===== config.mk =====
export PLATFORM = ihp-sg13g2
export DESIGN_NAME = instr_encoder
export DESIGN_NICKNAME = d
export VERILOG_FILES = /design/src/rtl/instr_encoder.sv
export SDC_FILE = /design/constraint.sdc
export NUM_CORES = 1
export LEC_CHECK = 0
export ABC_AREA = 1
export BUFFER_PORTS_ARGS = -buffer_cell sg13g2_buf_4
export CAP_MARGIN = 20
export CORE_UTILIZATION = 51
export CTS_CLUSTER_DIAMETER = 50
export DETAILED_ROUTE_END_ITERATION = 8
export GPL_TIMING_DRIVEN = 0
export PLACE_DENSITY = 0.79
export SETUP_SLACK_MARGIN = 0.4
export SYNTH_ARGS = -nofsm -noshare
export SYNTH_HDL_FRONTEND = slang
export SYNTH_SLANG_ARGS = --single-unit

===== constraint.sdc =====
create_clock -name clk -period 1.35 [get_ports clk]
set_input_delay 0.2025 -clock clk [delete_from_list [all_inputs] [get_ports clk]]
set_output_delay 0.2025 -clock clk [all_outputs]
set_load 0.02 [all_outputs]

===== src/rtl/instr_encoder.sv =====
// instr_encoder: MIPS32 instruction encoder behind a 2-entry in-order skid buffer.
// Ports: clk, reset (sync, active-high); in_valid/in_ready with in_op, in_rs,
//   in_rt, in_rd, in_sa, in_imm, in_target; out_valid/out_ready with out_instr,
//   out_err; count = accepted requests since reset (wrapping).
package instr_encoder_pkg;
    typedef logic [31:0] word_t;
    typedef enum logic [6:0] {
        NOP,
        SLL, SRL, SRA, SLLV, SRLV, SRAV,
        JR, JALR, SYSCALL, BREAK,
        MFHI, MTHI, MFLO, MTLO,
        MULT, MULTU, DIV, DIVU,
        ADD, ADDU, SUB, SUBU, AND, OR, XOR, NOR, SLT, SLTU,
        BLTZ, BGEZ, BLTZAL, BGEZAL,
        J, JAL,
        BEQ, BNE, BLEZ, BGTZ,
        ADDI, ADDIU, SLTI, SLTIU, ANDI, ORI, XORI, LUI,
        LB, LH, LWL, LW, LBU, LHU, LWR,
        SB, SH, SWL, SW, SWR,
        MFC0, MTC0, ERET,
        MADD, MADDU, MUL, MSUB, MSUBU, CLZ, CLO,
        DECODE_ERROR
    } op_t;
endpackage

module instr_encoder
    import instr_encoder_pkg::*;
#(
    parameter int COUNT_W = 32
) (
    input  logic               clk,
    input  logic               reset,
    input  logic               in_valid,
    output logic               in_ready,
    input  op_t                in_op,
    input  logic [4:0]         in_rs,
    input  logic [4:0]         in_rt,
    input  logic [4:0]         in_rd,
    input  logic [4:0]         in_sa,
    input  logic [15:0]        in_imm,
    input  logic [25:0]        in_target,
    output logic               out_valid,
    input  logic               out_ready,
    output word_t              out_instr,
    output logic               out_err,
    output logic [COUNT_W-1:0] count
);
    typedef enum logic [1:0] {EMPTY, ONE, TWO} state_t;

    typedef struct packed {
        logic  err;
        word_t instr;
    } slot_t;

    localparam logic [4:0] Z5 = 5'd0;

    function automatic word_t r_fmt(
        input logic [4:0] rs,
        input logic [4:0] rt,
        input logic [4:0] rd,
        input logic [4:0] sa,
        input logic [5:0] fn
    );
        return {6'h00, rs, rt, rd, sa, fn};
    endfunction

    function automatic word_t i_fmt(
        input logic [5:0]  opc,
        input logic [4:0]  rs,
        input logic [4:0]  rt,
        input logic [15:0] imm
    );
        return {opc, rs, rt, imm};
    endfunction

    function automatic word_t s2_fmt(
        input logic [4:0] rs,
        input logic [4:0] rt,
        input logic [4:0] rd,
        input logic [5:0] fn
    );
        return {6'h1C, rs, rt, rd, 5'h00, fn};
    endfunction

    slot_t  enc;
    state_t state, state_d;
    slot_t  head, head_d;
    slot_t  tail, tail_d;
    logic   accept, consume;

    // Fields an op does not name are never routed, so they encode as zero.
    always_comb begin
        enc = '0;
        unique case (in_op)
            NOP:     enc.instr = '0;
            SLL:     enc.instr = r_fmt(Z5, in_rt, in_rd, in_sa, 6'h00);
            SRL:     enc.instr = r_fmt(Z5, in_rt, in_rd, in_sa, 6'h02);
            SRA:     enc.instr = r_fmt(Z5, in_rt, in_rd, in_sa, 6'h03);
            SLLV:    enc.instr = r_fmt(in_rs, in_rt, in_rd, Z5, 6'h04);
            SRLV:    enc.instr = r_fmt(in_rs, in_rt, in_rd, Z5, 6'h06);
            SRAV:    enc.instr = r_fmt(in_rs, in_rt, in_rd, Z5, 6'h07);
            JR:      enc.instr = r_fmt(in_rs, Z5, Z5, Z5, 6'h08);
            JALR:    enc.instr = r_fmt(in_rs, Z5, in_rd, Z5, 6'h09);
            SYSCALL: enc.instr = r_fmt(Z5, Z5, Z5, Z5, 6'h0C);
            BREAK:   enc.instr = r_fmt(Z5, Z5, Z5, Z5, 6'h0D);
            MFHI:    enc.instr = r_fmt(Z5, Z5, in_rd, Z5, 6'h10);
            MTHI:    enc.instr = r_fmt(in_rs, Z5, Z5, Z5, 6'h11);
            MFLO:    enc.instr = r_fmt(Z5, Z5, in_rd, Z5, 6'h12);
            MTLO:    enc.instr = r_fmt(in_rs, Z5, Z5, Z5, 6'h13);
            MULT:    enc.instr = r_fmt(in_rs, in_rt, Z5, Z5, 6'h18);
            MULTU:   enc.instr = r_fmt(in_rs, in_rt, Z5, Z5, 6'h19);
            DIV:     enc.instr = r_fmt(in_rs, in_rt, Z5, Z5, 6'h1A);
            DIVU:    enc.instr = r_fmt(in_rs, in_rt, Z5, Z5, 6'h1B);
            ADD:     enc.instr = r_fmt(in_rs, in_rt, in_rd, Z5, 6'h20);
            ADDU:    enc.instr = r_fmt(in_rs, in_rt, in_rd, Z5, 6'h21);
            SUB:     enc.instr = r_fmt(in_rs, in_rt, in_rd, Z5, 6'h22);
            SUBU:    enc.instr = r_fmt(in_rs, in_rt, in_rd, Z5, 6'h23);
            AND:     enc.instr = r_fmt(in_rs, in_rt, in_rd, Z5, 6'h24);
            OR:      enc.instr = r_fmt(in_rs, in_rt, in_rd, Z5, 6'h25);
            XOR:     enc.instr = r_fmt(in_rs, in_rt, in_rd, Z5, 6'h26);
            NOR:     enc.instr = r_fmt(in_rs, in_rt, in_rd, Z5, 6'h27);
            SLT:     enc.instr = r_fmt(in_rs, in_rt, in_rd, Z5, 6'h2A);
            SLTU:    enc.instr = r_fmt(in_rs, in_rt, in_rd, Z5, 6'h2B);
            BLTZ:    enc.instr = i_fmt(6'h01, in_rs, 5'h00, in_imm);
            BGEZ:    enc.instr = i_fmt(6'h01, in_rs, 5'h01, in_imm);
            BLTZAL:  enc.instr = i_fmt(6'h01, in_rs, 5'h10, in_imm);
            BGEZAL:  enc.instr = i_fmt(6'h01, in_rs, 5'h11, in_imm);
            J:       enc.instr = {6'h02, in_target};
            JAL:     enc.instr = {6'h03, in_target};
            BEQ:     enc.instr = i_fmt(6'h04, in_rs, in_rt, in_imm);
            BNE:     enc.instr = i_fmt(6'h05, in_rs, in_rt, in_imm);
            BLEZ:    enc.instr = i_fmt(6'h06, in_rs, Z5, in_imm);
            BGTZ:    enc.instr = i_fmt(6'h07, in_rs, Z5, in_imm);
            ADDI:    enc.instr = i_fmt(6'h08, in_rs, in_rt, in_imm);
            ADDIU:   enc.instr = i_fmt(6'h09, in_rs, in_rt, in_imm);
            SLTI:    enc.instr = i_fmt(6'h0A, in_rs, in_rt, in_imm);
            SLTIU:   enc.instr = i_fmt(6'h0B, in_rs, in_rt, in_imm);
            ANDI:    enc.instr = i_fmt(6'h0C, in_rs, in_rt, in_imm);
            ORI:     enc.instr = i_fmt(6'h0D, in_rs, in_rt, in_imm);
            XORI:    enc.instr = i_fmt(6'h0E, in_rs, in_rt, in_imm);
            LUI:     enc.instr = i_fmt(6'h0F, Z5, in_rt, in_imm);
            LB:      enc.instr = i_fmt(6'h20, in_rs, in_rt, in_imm);
            LH:      enc.instr = i_fmt(6'h21, in_rs, in_rt, in_imm);
            LWL:     enc.instr = i_fmt(6'h22, in_rs, in_rt, in_imm);
            LW:      enc.instr = i_fmt(6'h23, in_rs, in_rt, in_imm);
            LBU:     enc.instr = i_fmt(6'h24, in_rs, in_rt, in_imm);
            LHU:     enc.instr = i_fmt(6'h25, in_rs, in_rt, in_imm);
            LWR:     enc.instr = i_fmt(6'h26, in_rs, in_rt, in_imm);
            SB:      enc.instr = i_fmt(6'h28, in_rs, in_rt, in_imm);
            SH:      enc.instr = i_fmt(6'h29, in_rs, in_rt, in_imm);
            SWL:     enc.instr = i_fmt(6'h2A, in_rs, in_rt, in_imm);
            SW:      enc.instr = i_fmt(6'h2B, in_rs, in_rt, in_imm);
            SWR:     enc.instr = i_fmt(6'h2E, in_rs, in_rt, in_imm);
            MFC0:    enc.instr = {6'h10, 5'h00, in_rt, in_rd, 11'h000};
            MTC0:    enc.instr = {6'h10, 5'h04, in_rt, in_rd, 11'h000};
            ERET:    enc.instr = 32'h4200_0018;
            MADD:    enc.instr = s2_fmt(in_rs, in_rt, in_rd, 6'h00);
            MADDU:   enc.instr = s2_fmt(in_rs, in_rt, in_rd, 6'h01);
            MUL:     enc.instr = s2_fmt(in_rs, in_rt, in_rd, 6'h02);
            MSUB:    enc.instr = s2_fmt(in_rs, in_rt, in_rd, 6'h04);
            MSUBU:   enc.instr = s2_fmt(in_rs, in_rt, in_rd, 6'h05);
            CLZ:     enc.instr = s2_fmt(in_rs, in_rt, in_rd, 6'h20);
            CLO:     enc.instr = s2_fmt(in_rs, in_rt, in_rd, 6'h21);
            default: enc.err = 1'b1;
        endcase
    end

    assign accept    = in_valid && in_ready;
    assign consume   = out_valid && out_ready;
    assign out_valid = (state != EMPTY);
    assign out_instr = head.instr;
    assign out_err   = head.err;

    // head is the word on out_*, tail the one queued behind it.
    always_comb begin
        state_d = state;
        head_d  = head;
        tail_d  = tail;
        unique case (state)
            EMPTY: begin
                if (accept) begin
                    state_d = ONE;
                    head_d  = enc;
                end
            end
            ONE: begin
                if (accept && consume) begin
                    head_d = enc;
                end else if (accept) begin
                    state_d = TWO;
                    tail_d  = enc;
                end else if (consume) begin
                    state_d = EMPTY;
                end
            end
            TWO: begin
                if (consume) begin
                    state_d = ONE;
                    head_d  = tail;
                end
            end
            default: state_d = EMPTY;
        endcase
    end

    // in_ready is registered from the next state, so it never sees out_ready.
    always_ff @(posedge clk) begin
        if (reset) begin
            state    <= EMPTY;
            head     <= '0;
            tail     <= '0;
            in_ready <= 1'b0;
            count    <= '0;
        end else begin
            state    <= state_d;
            head     <= head_d;
            tail     <= tail_d;
            in_ready <= (state_d != TWO);
            if (accept) begin
                count <= count + COUNT_W'(1);
            end
        end
    end
endmodule


==> results.md, run 1 <==
- #FFs+latches synth: 101
- Core area: 0.0212 mm2
- DP HPWL: 22400 um
- Setup CP Type: reg -> reg
- RSZ-0062 raised after global routing: true
- Worst setup EP type: flop
- Grt total ovfl: 0
- IR drop worst, VDD: 9630 uV
- Synth area leaders: dfrbpq_1 (44%), a21oi_1 (10%), nand2_1 (9.8%), nor2_1 (5.2%), inv_1 (4.7%)
- # port buffers: 133
- Routed vias/inst: 6.46
- Failing checks: max-fanout violations, negative setup slack
- Tapcells: 0
- Setup ws final: -0.251 ns
- Starting density of the core: 52.6%
- Final hold vios: 0
- First-pass GRT wire length: 54700 um
- Leakage Power: 0.373 uW
- Clk buf depth: 2
- Initial antenna violation count: 0
- Flop pwr share: 51.4%
- Ys flop type: dfrbpq_1
- PD cells: 432 mW/mm2
- Req. time, crit path: 1.52 ns
- Critical Path Start Type: flop
- P_int: 6480 uW
- Routed vias: 8583
- Setup TNS: -9.12 ns
- Fill cell count: 588
- I/O pin cnt: 140
- Antenna Nets Post-Route: 0
- Logic pwr share: 13.7%
- Largest net degree at the start of global routing: 17
- Clock root buffer: buf_8
- Fin crit share: 119%
- Synth top area share: 44.4%
- Final WL: 42700 um
- Post-Synthesis Cells: 837
- # H-tree levels: 4
- Final core utilization: 88.5%
- Clock buffer count from CTS: 17
- Synth warn: 1
- CP max stage cell: dfrbpq_2
- Synthesized area: 0.0111 mm2
- Fraction of layout cells with a size suffix above 1: 41.1%
- Die ar.: 0.0334 mm2
- DIE WIDTH: 183 um
- Routability cong.: 0.552
- Nets: 1389
- Final Max Tran Viols: 0
- CTS tree: built
- Syn_area_per_cell: 13.3 um2
- Hold Path Class: in -> reg
- Vias in the first global route: 7690
- Slowest stage delay, CP: 0.20 ns
- Area growth syn-to-layout: 68.3%
- Rel. slew slack: 87.5%
- Initial detailed-routing violation count: 998
- Drt drc: 0
- Placed insts: 1106
- Fin cells: 1329
- Net Switching: 1610 uW
- Final min period: 1.60 ns
- Die height: 183 um
- Final setup fails: 77
- Switching part of the total: 19.9%
- Seq/Total Area, Yosys: 44.4%
- Clock share of power: 34.9%
- Cell repeated most along the worst path: nor3_2
- Num rows: 38
- Maxcap violations: 0
- Yosys cell types: 32
- Status: finished with violations
- Pre-antenna DRT Iters: 6
- Max-fanout violation count: 1
- Max Fclk: 625 MHz
- Worst EP arrival: 1.77 ns
- Clock latency on the worst-skew pair: 0.31 ns
- Max Fanout on Critical Path: 3
- WL per Instance: 32.2 um
- Clock skew: 0.00985 ns
- Diode count: 0
- Cell taking the most area after synthesis: dfrbpq_1
- Crit path cell chain: inv_2, nor3_2, nand4_1, nor3_2, nand2_2, nor2b_2, nand2_2, buf_1, inv_2, buf_2, a21oi_1, nor3_2
- Worst Tran Pin Value: 0.312 ns
- Clk sinks: 101
- GR Util All Layers: 14.4%
- Clk slew on worst S/H paths: 0.03 ns
-- worst max-delay path, delay by kind of cell, from the launching register on --
family | cells | cell delay [ns]
and+or+nand+nor | 7 | 0.90
DFF | 1 | 0.20
AOI/OAI and AO/OA | 1 | 0.09
buffers and inverters | 4 | 0.27
-- power by group through the flow --
stage | Clock [uW] | Sequential (uW) | Combinational (uW)
after floorplan | 0 | 4210 | 395
after CTS | 2790 | 4150 | 938
final | 2820 | 4150 | 1110
after detailed placement | 0 | 4190 | 723
after global placement | 0 | 4190 | 695
after global routing | 2950 | 4160 | 1170
-- registers in the layout, summed over array words and instances, names as in the netlist --
name	cells
count	32
in_ready	1
out_err	1
out_instr	32
state	2
tail	33
-- routing by layer --
layer | global-route usage, % | wire [um] | vias to the layer above
Metal3 | 20.8 | 16600 | 890
Metal1 | - | - | 3690
Metal5 | 0 | 291 | -
Metal4 | 2.61 | 6600 | 47
Metal2 | 36.3 | 19200 | 3956
-- cell usage after synthesis (10+ instances only) --
cell type and number:
a21oi_1 125, a221oi_1 10, a22oi_1 11, and2_1 18
buf_1 29, dfrbpq_1 101, inv_1 97, nand2_1 151
nand2_2 21, nand3_1 54, nor2_1 80, nor2_2 12
nor2b_1 14, nor3_1 39, o21ai_1 28
-- layout make-up --
| type | count | area (um2) | share of cell area [%] |
|---|---|---|---|
| tie cells | 101 | 733 | 3.91 |
| repair buffers | 360 | 4590 | 24.5 |
| clock inverters | 11 | 59.9 | 0.320 |
| inverters | 101 | 671 | 3.58 |
| clock buffers | 21 | 778 | 4.15 |
| multi-input cells | 590 | 6120 | 32.6 |
| plain buffers | 44 | 829 | 4.43 |
| flip-flops and latches | 101 | 4960 | 26.5 |
-- cells in the final DEF (no fill, tap or decap), types with 11 or more instances in the layout --
cell / count
inv_1: 86
buf_1: 155
nor3_1: 17
buf_8: 36
dfrbpq_1: 94
a22oi_1: 11
nor3_2: 26
inv_2: 16
nand3_1: 54
buf_16: 37
buf_4: 139
buf_2: 58
nand2_1: 84
and2_1: 15
nor2_1: 51
a21oi_1: 51
o21ai_1: 28
a21oi_2: 76
nor2_2: 41
tiehi: 101
nand2_2: 88
-- kinds of logic after synthesis --
logic type | synth area share, %
DFF | 44.4
other | 0.0652
buffers and inverters | 9.03
AOI/OAI and AO/OA | 15.2
xor gates and xnor gates | 0.130
and+or+nand+nor | 31.1
-- timing repair --
item                                    in CTS  in global routing
setup buffers                              141                 50
hold buffers                                 0                  0
endpoints found under the hold margin        0                  0
endpoints found under the setup margin      94                 99
pin swaps                                  103                 88
gates resized for setup                    224                130
-- stage by stage --
| stage | instance area, um2 | hold slack, ns | setup WS [ns] | total power [uW] |
|---|---|---|---|---|
| 3_3_place_gp | 14100 | 0.291 | -0.420 | 4880 |
| 5_1_grt | 18700 | 0.123 | -0.304 | 8280 |
| 4_1_cts | 17700 | 0.131 | -0.0156 | 7880 |
| 2_1_floorplan | 12200 | 0.283 | -0.0401 | 4600 |
| 6_report | 18700 | 0.142 | -0.251 | 8090 |
| 3_5_place_dp | 14400 | 0.295 | -0.753 | 4910 |
-- path summary, 6_finish.rpt --
kind / startpoint / to / slack, ns / cells past startpoint
worst min-delay path: in_imm[14] / tail[14] / 0.14 / 5
worst max register to register: count[2] / count[18] / -0.25 / 12
worst min register to register: tail[14] / tail[14] / 0.30 / 2
worst max-delay path: count[2] / count[18] / -0.25 / 12
Power figures use the tool's default switching activity.
==> run 2: changes to the inputs <==
Settings changed: ABC_AREA 1 to not set, CORE_UTILIZATION 51 to 52.
==> results.md, run 2 <==
- Setup ws final: -0.218 ns
- Leakage Power: 0.401 uW
- Die height: 191 um
- Final WL: 62400 um
- Most common cell after layout, fill and taps aside: buf_4
- Nets: 1492
- Clk slew on worst S/H paths: 0.03 ns
- Stages on worst setup path: 14
- Drt drc: 0
- Max reg flops: 33
- Fin cells: 1432
- CTS Hold Buffers Added: 0
- Routed vias: 11100
- Design area: 0.0225 mm2
- Fin crit share: 116%
- Critical Path Start Type: input pin
- Setup CP Type: in -> reg
- Clock buffer count from CTS: 17
- Failing checks: max-fanout violations, negative setup slack
- Core area: 0.0235 mm2
- I/O pin cnt: 140
- Post-Synthesis Cells: 913
- Max Fclk: 638 MHz
- CTS tree: built
- Fill cell count: 340
- Tapcells: 0
- FF-to-FF setup slack: -0.19 ns
- Area growth syn-to-layout: 77.0%
- Initial detailed-routing violation count: 1917
- Clk buf depth: 2
- Synth area leaders: dfrbpq_1 (39%), o21ai_1 (8.6%), nor2_1 (5.4%), a21oi_1 (4.9%), nand2_1 (3.9%)
- Final Max Tran Viols: 0
- Cell taking the most area after synthesis: dfrbpq_1
- Diode count: 0
- Critical Path End: tail[16]
- Pre-antenna DRT Iters: 5
- IR drop worst, VDD: 7720 uV
- Fraction of layout cells with a size suffix above 1: 38.0%
- # port buffers: 135
- Clock skew: 0.0102 ns
- Worst Tran Pin Value: 0.329 ns
- Vias in the first global route: 9170
- Biggest register: tail
- Clock root buffer: buf_8
- Routability cong.: 0.535
- CP max stage cell: a221oi_1
- Synth warn: 1
- Ys flop type: dfrbpq_1
- Most frequent cell after synthesis: o21ai_1
- Leading cell types in the layout, fill and taps excluded: buf_4 (151), buf_1 (122), o21ai_1 (121), tiehi (101), dfrbpq_1 (83)
- PD cells: 406 mW/mm2
- Critical path's top delay family: buffers and inverters
- WL per Instance: 43.6 um
- Req. time, crit path: 1.49 ns
- Crit path buf inv count: 9
- Crit path cell chain: buf_16, buf_16, buf_16, buf_16, buf_16, buf_16, buf_16, a221oi_1, o21ai_1, a221oi_1, buf_2, buf_8, o21ai_1, a221oi_1
- Most frequent cells after synthesis: o21ai_1 (121), dfrbpq_1 (101), nor2_1 (94)
- Grt total ovfl: 0
- Die ar.: 0.0366 mm2
- Clk sinks: 101
- Reg2reg start: in_ready
- Num rows: 40
- Max-fanout violation count: 1
- DIE WIDTH: 191 um
- Clock latency on the worst-skew pair: 0.31 ns
- Final setup fails: 80
- Yosys cell types: 35
- Placed insts: 1219
- Synthesized area: 0.0127 mm2
- Routed vias/inst: 7.77
- Initial antenna violation count: 0
- First-pass GRT wire length: 71200 um
- RSZ-0062 raised after global routing: true
- Status: finished with violations
- Maxcap violations: 0
- DP HPWL: 28900 um
- Slowest stage delay, CP: 0.22 ns
- Seq/Total Area, Yosys: 39.0%
- Worst setup EP type: flop
- Reg2Reg Depth: 10
- # H-tree levels: 4
- Syn_area_per_cell: 13.9 um2
- Hold Path Class: in -> reg
- Synth top area share: 39.0%
- Largest net degree at the start of global routing: 17
- Starting density of the core: 54.0%
- Critical path origin: in_op[0]
- Final min period: 1.57 ns
- Tot Pwr: 9130 uW
- Max Fanout on Critical Path: 7
- Area after DPL: 0.0169 mm2
- Cell repeated most along the worst path: buf_16
- #FFs+latches synth: 101
- Antenna Nets Post-Route: 0
- RR Endpoint: out_instr[15]
- GR Util All Layers: 17.3%
- Worst EP arrival: 1.71 ns
- Rel. slew slack: 86.9%
- Final hold vios: 0
run 2: cell type report:
type                       instances  area, um2  share of cell area [%]
multi-input combinational        700       7650                    34.0
timing repair buffer             387       6170                    27.5
sequential                       101       4980                    22.2
buffer                            88       1960                    8.73
clock buffer                      21        778                    3.46
tie                              101        733                    3.26
inverter                          23        134                   0.598
clock inverter                    11       59.9                   0.267
run 2: how the worst min path moves through the flow:
stage | start | end | slack (ns) | cells after the start
global placement | out_instr[17] | out_instr[17] | 0.28 | 2
CTS | in_rs[0] | tail[21] | 0.06 | 3
global route | in_rs[0] | tail[21] | 0.05 | 3
floorplan | tail[27] | tail[27] | 0.28 | 2
finish | in_rs[0] | tail[21] | 0.09 | 3
detailed placement | out_instr[22] | out_instr[22] | 0.28 | 2
run 2: stage by stage:
| stage | util, % | hold slack, ns | worst slack, ns | setup TNS (ns) |
|---|---|---|---|---|
| detailed placement | 71.7 | 0.280 | -1.01 | -50.39 |
| floorplan | - | 0.277 | -0.0333 | -0.0333 |
| global route | 95.5 | 0.0549 | -0.236 | -9.99 |
| finish | 95.5 | 0.0886 | -0.218 | -6.95 |
| global placement | 69.5 | 0.279 | -0.265 | -6.80 |
| CTS | 90.0 | 0.0563 | -0.0206 | -0.0273 |
run 2: power by group:
group          internal (uW)  switching [uW]  total [uW]
combinational           1010             975        1980
sequential              4170            52.4        4220
clock                   1840            1090        2920
total                   7010            2110        9130
run 2: logic make-up after synthesis:
kind of cell	synth area share [%]
other cells	0.0572
compound gates	19.1
buf+inv	7.48
mux	0.858
flops	39.0
xor+xnor	4.00
simple gates	29.5
run 2: layer usage:
layer	up-vias	part of all wire (%)	GRT usage (%)	routed length, um
Metal4	157	22	3.40	14000
Metal2	5077	40	43.5	24700
Metal3	1669	36	24.5	22700
Metal1	4225	-	-	-
Metal5	-	1.6	0.222	970
run 2: repair_timing:
action	CTS	global route
resized for setup	358	101
setup endpoints to repair	101	109
pin swaps	128	121
setup buffers	122	59
run 2: worst reg2reg max path: cells and delay by family (launching register included):
| kind | cells | stage delay, ns |
|---|---|---|
| buffers and inverters | 4 | 0.35 |
| DFF | 1 | 0.21 |
| and+or+nand+nor | 6 | 0.86 |
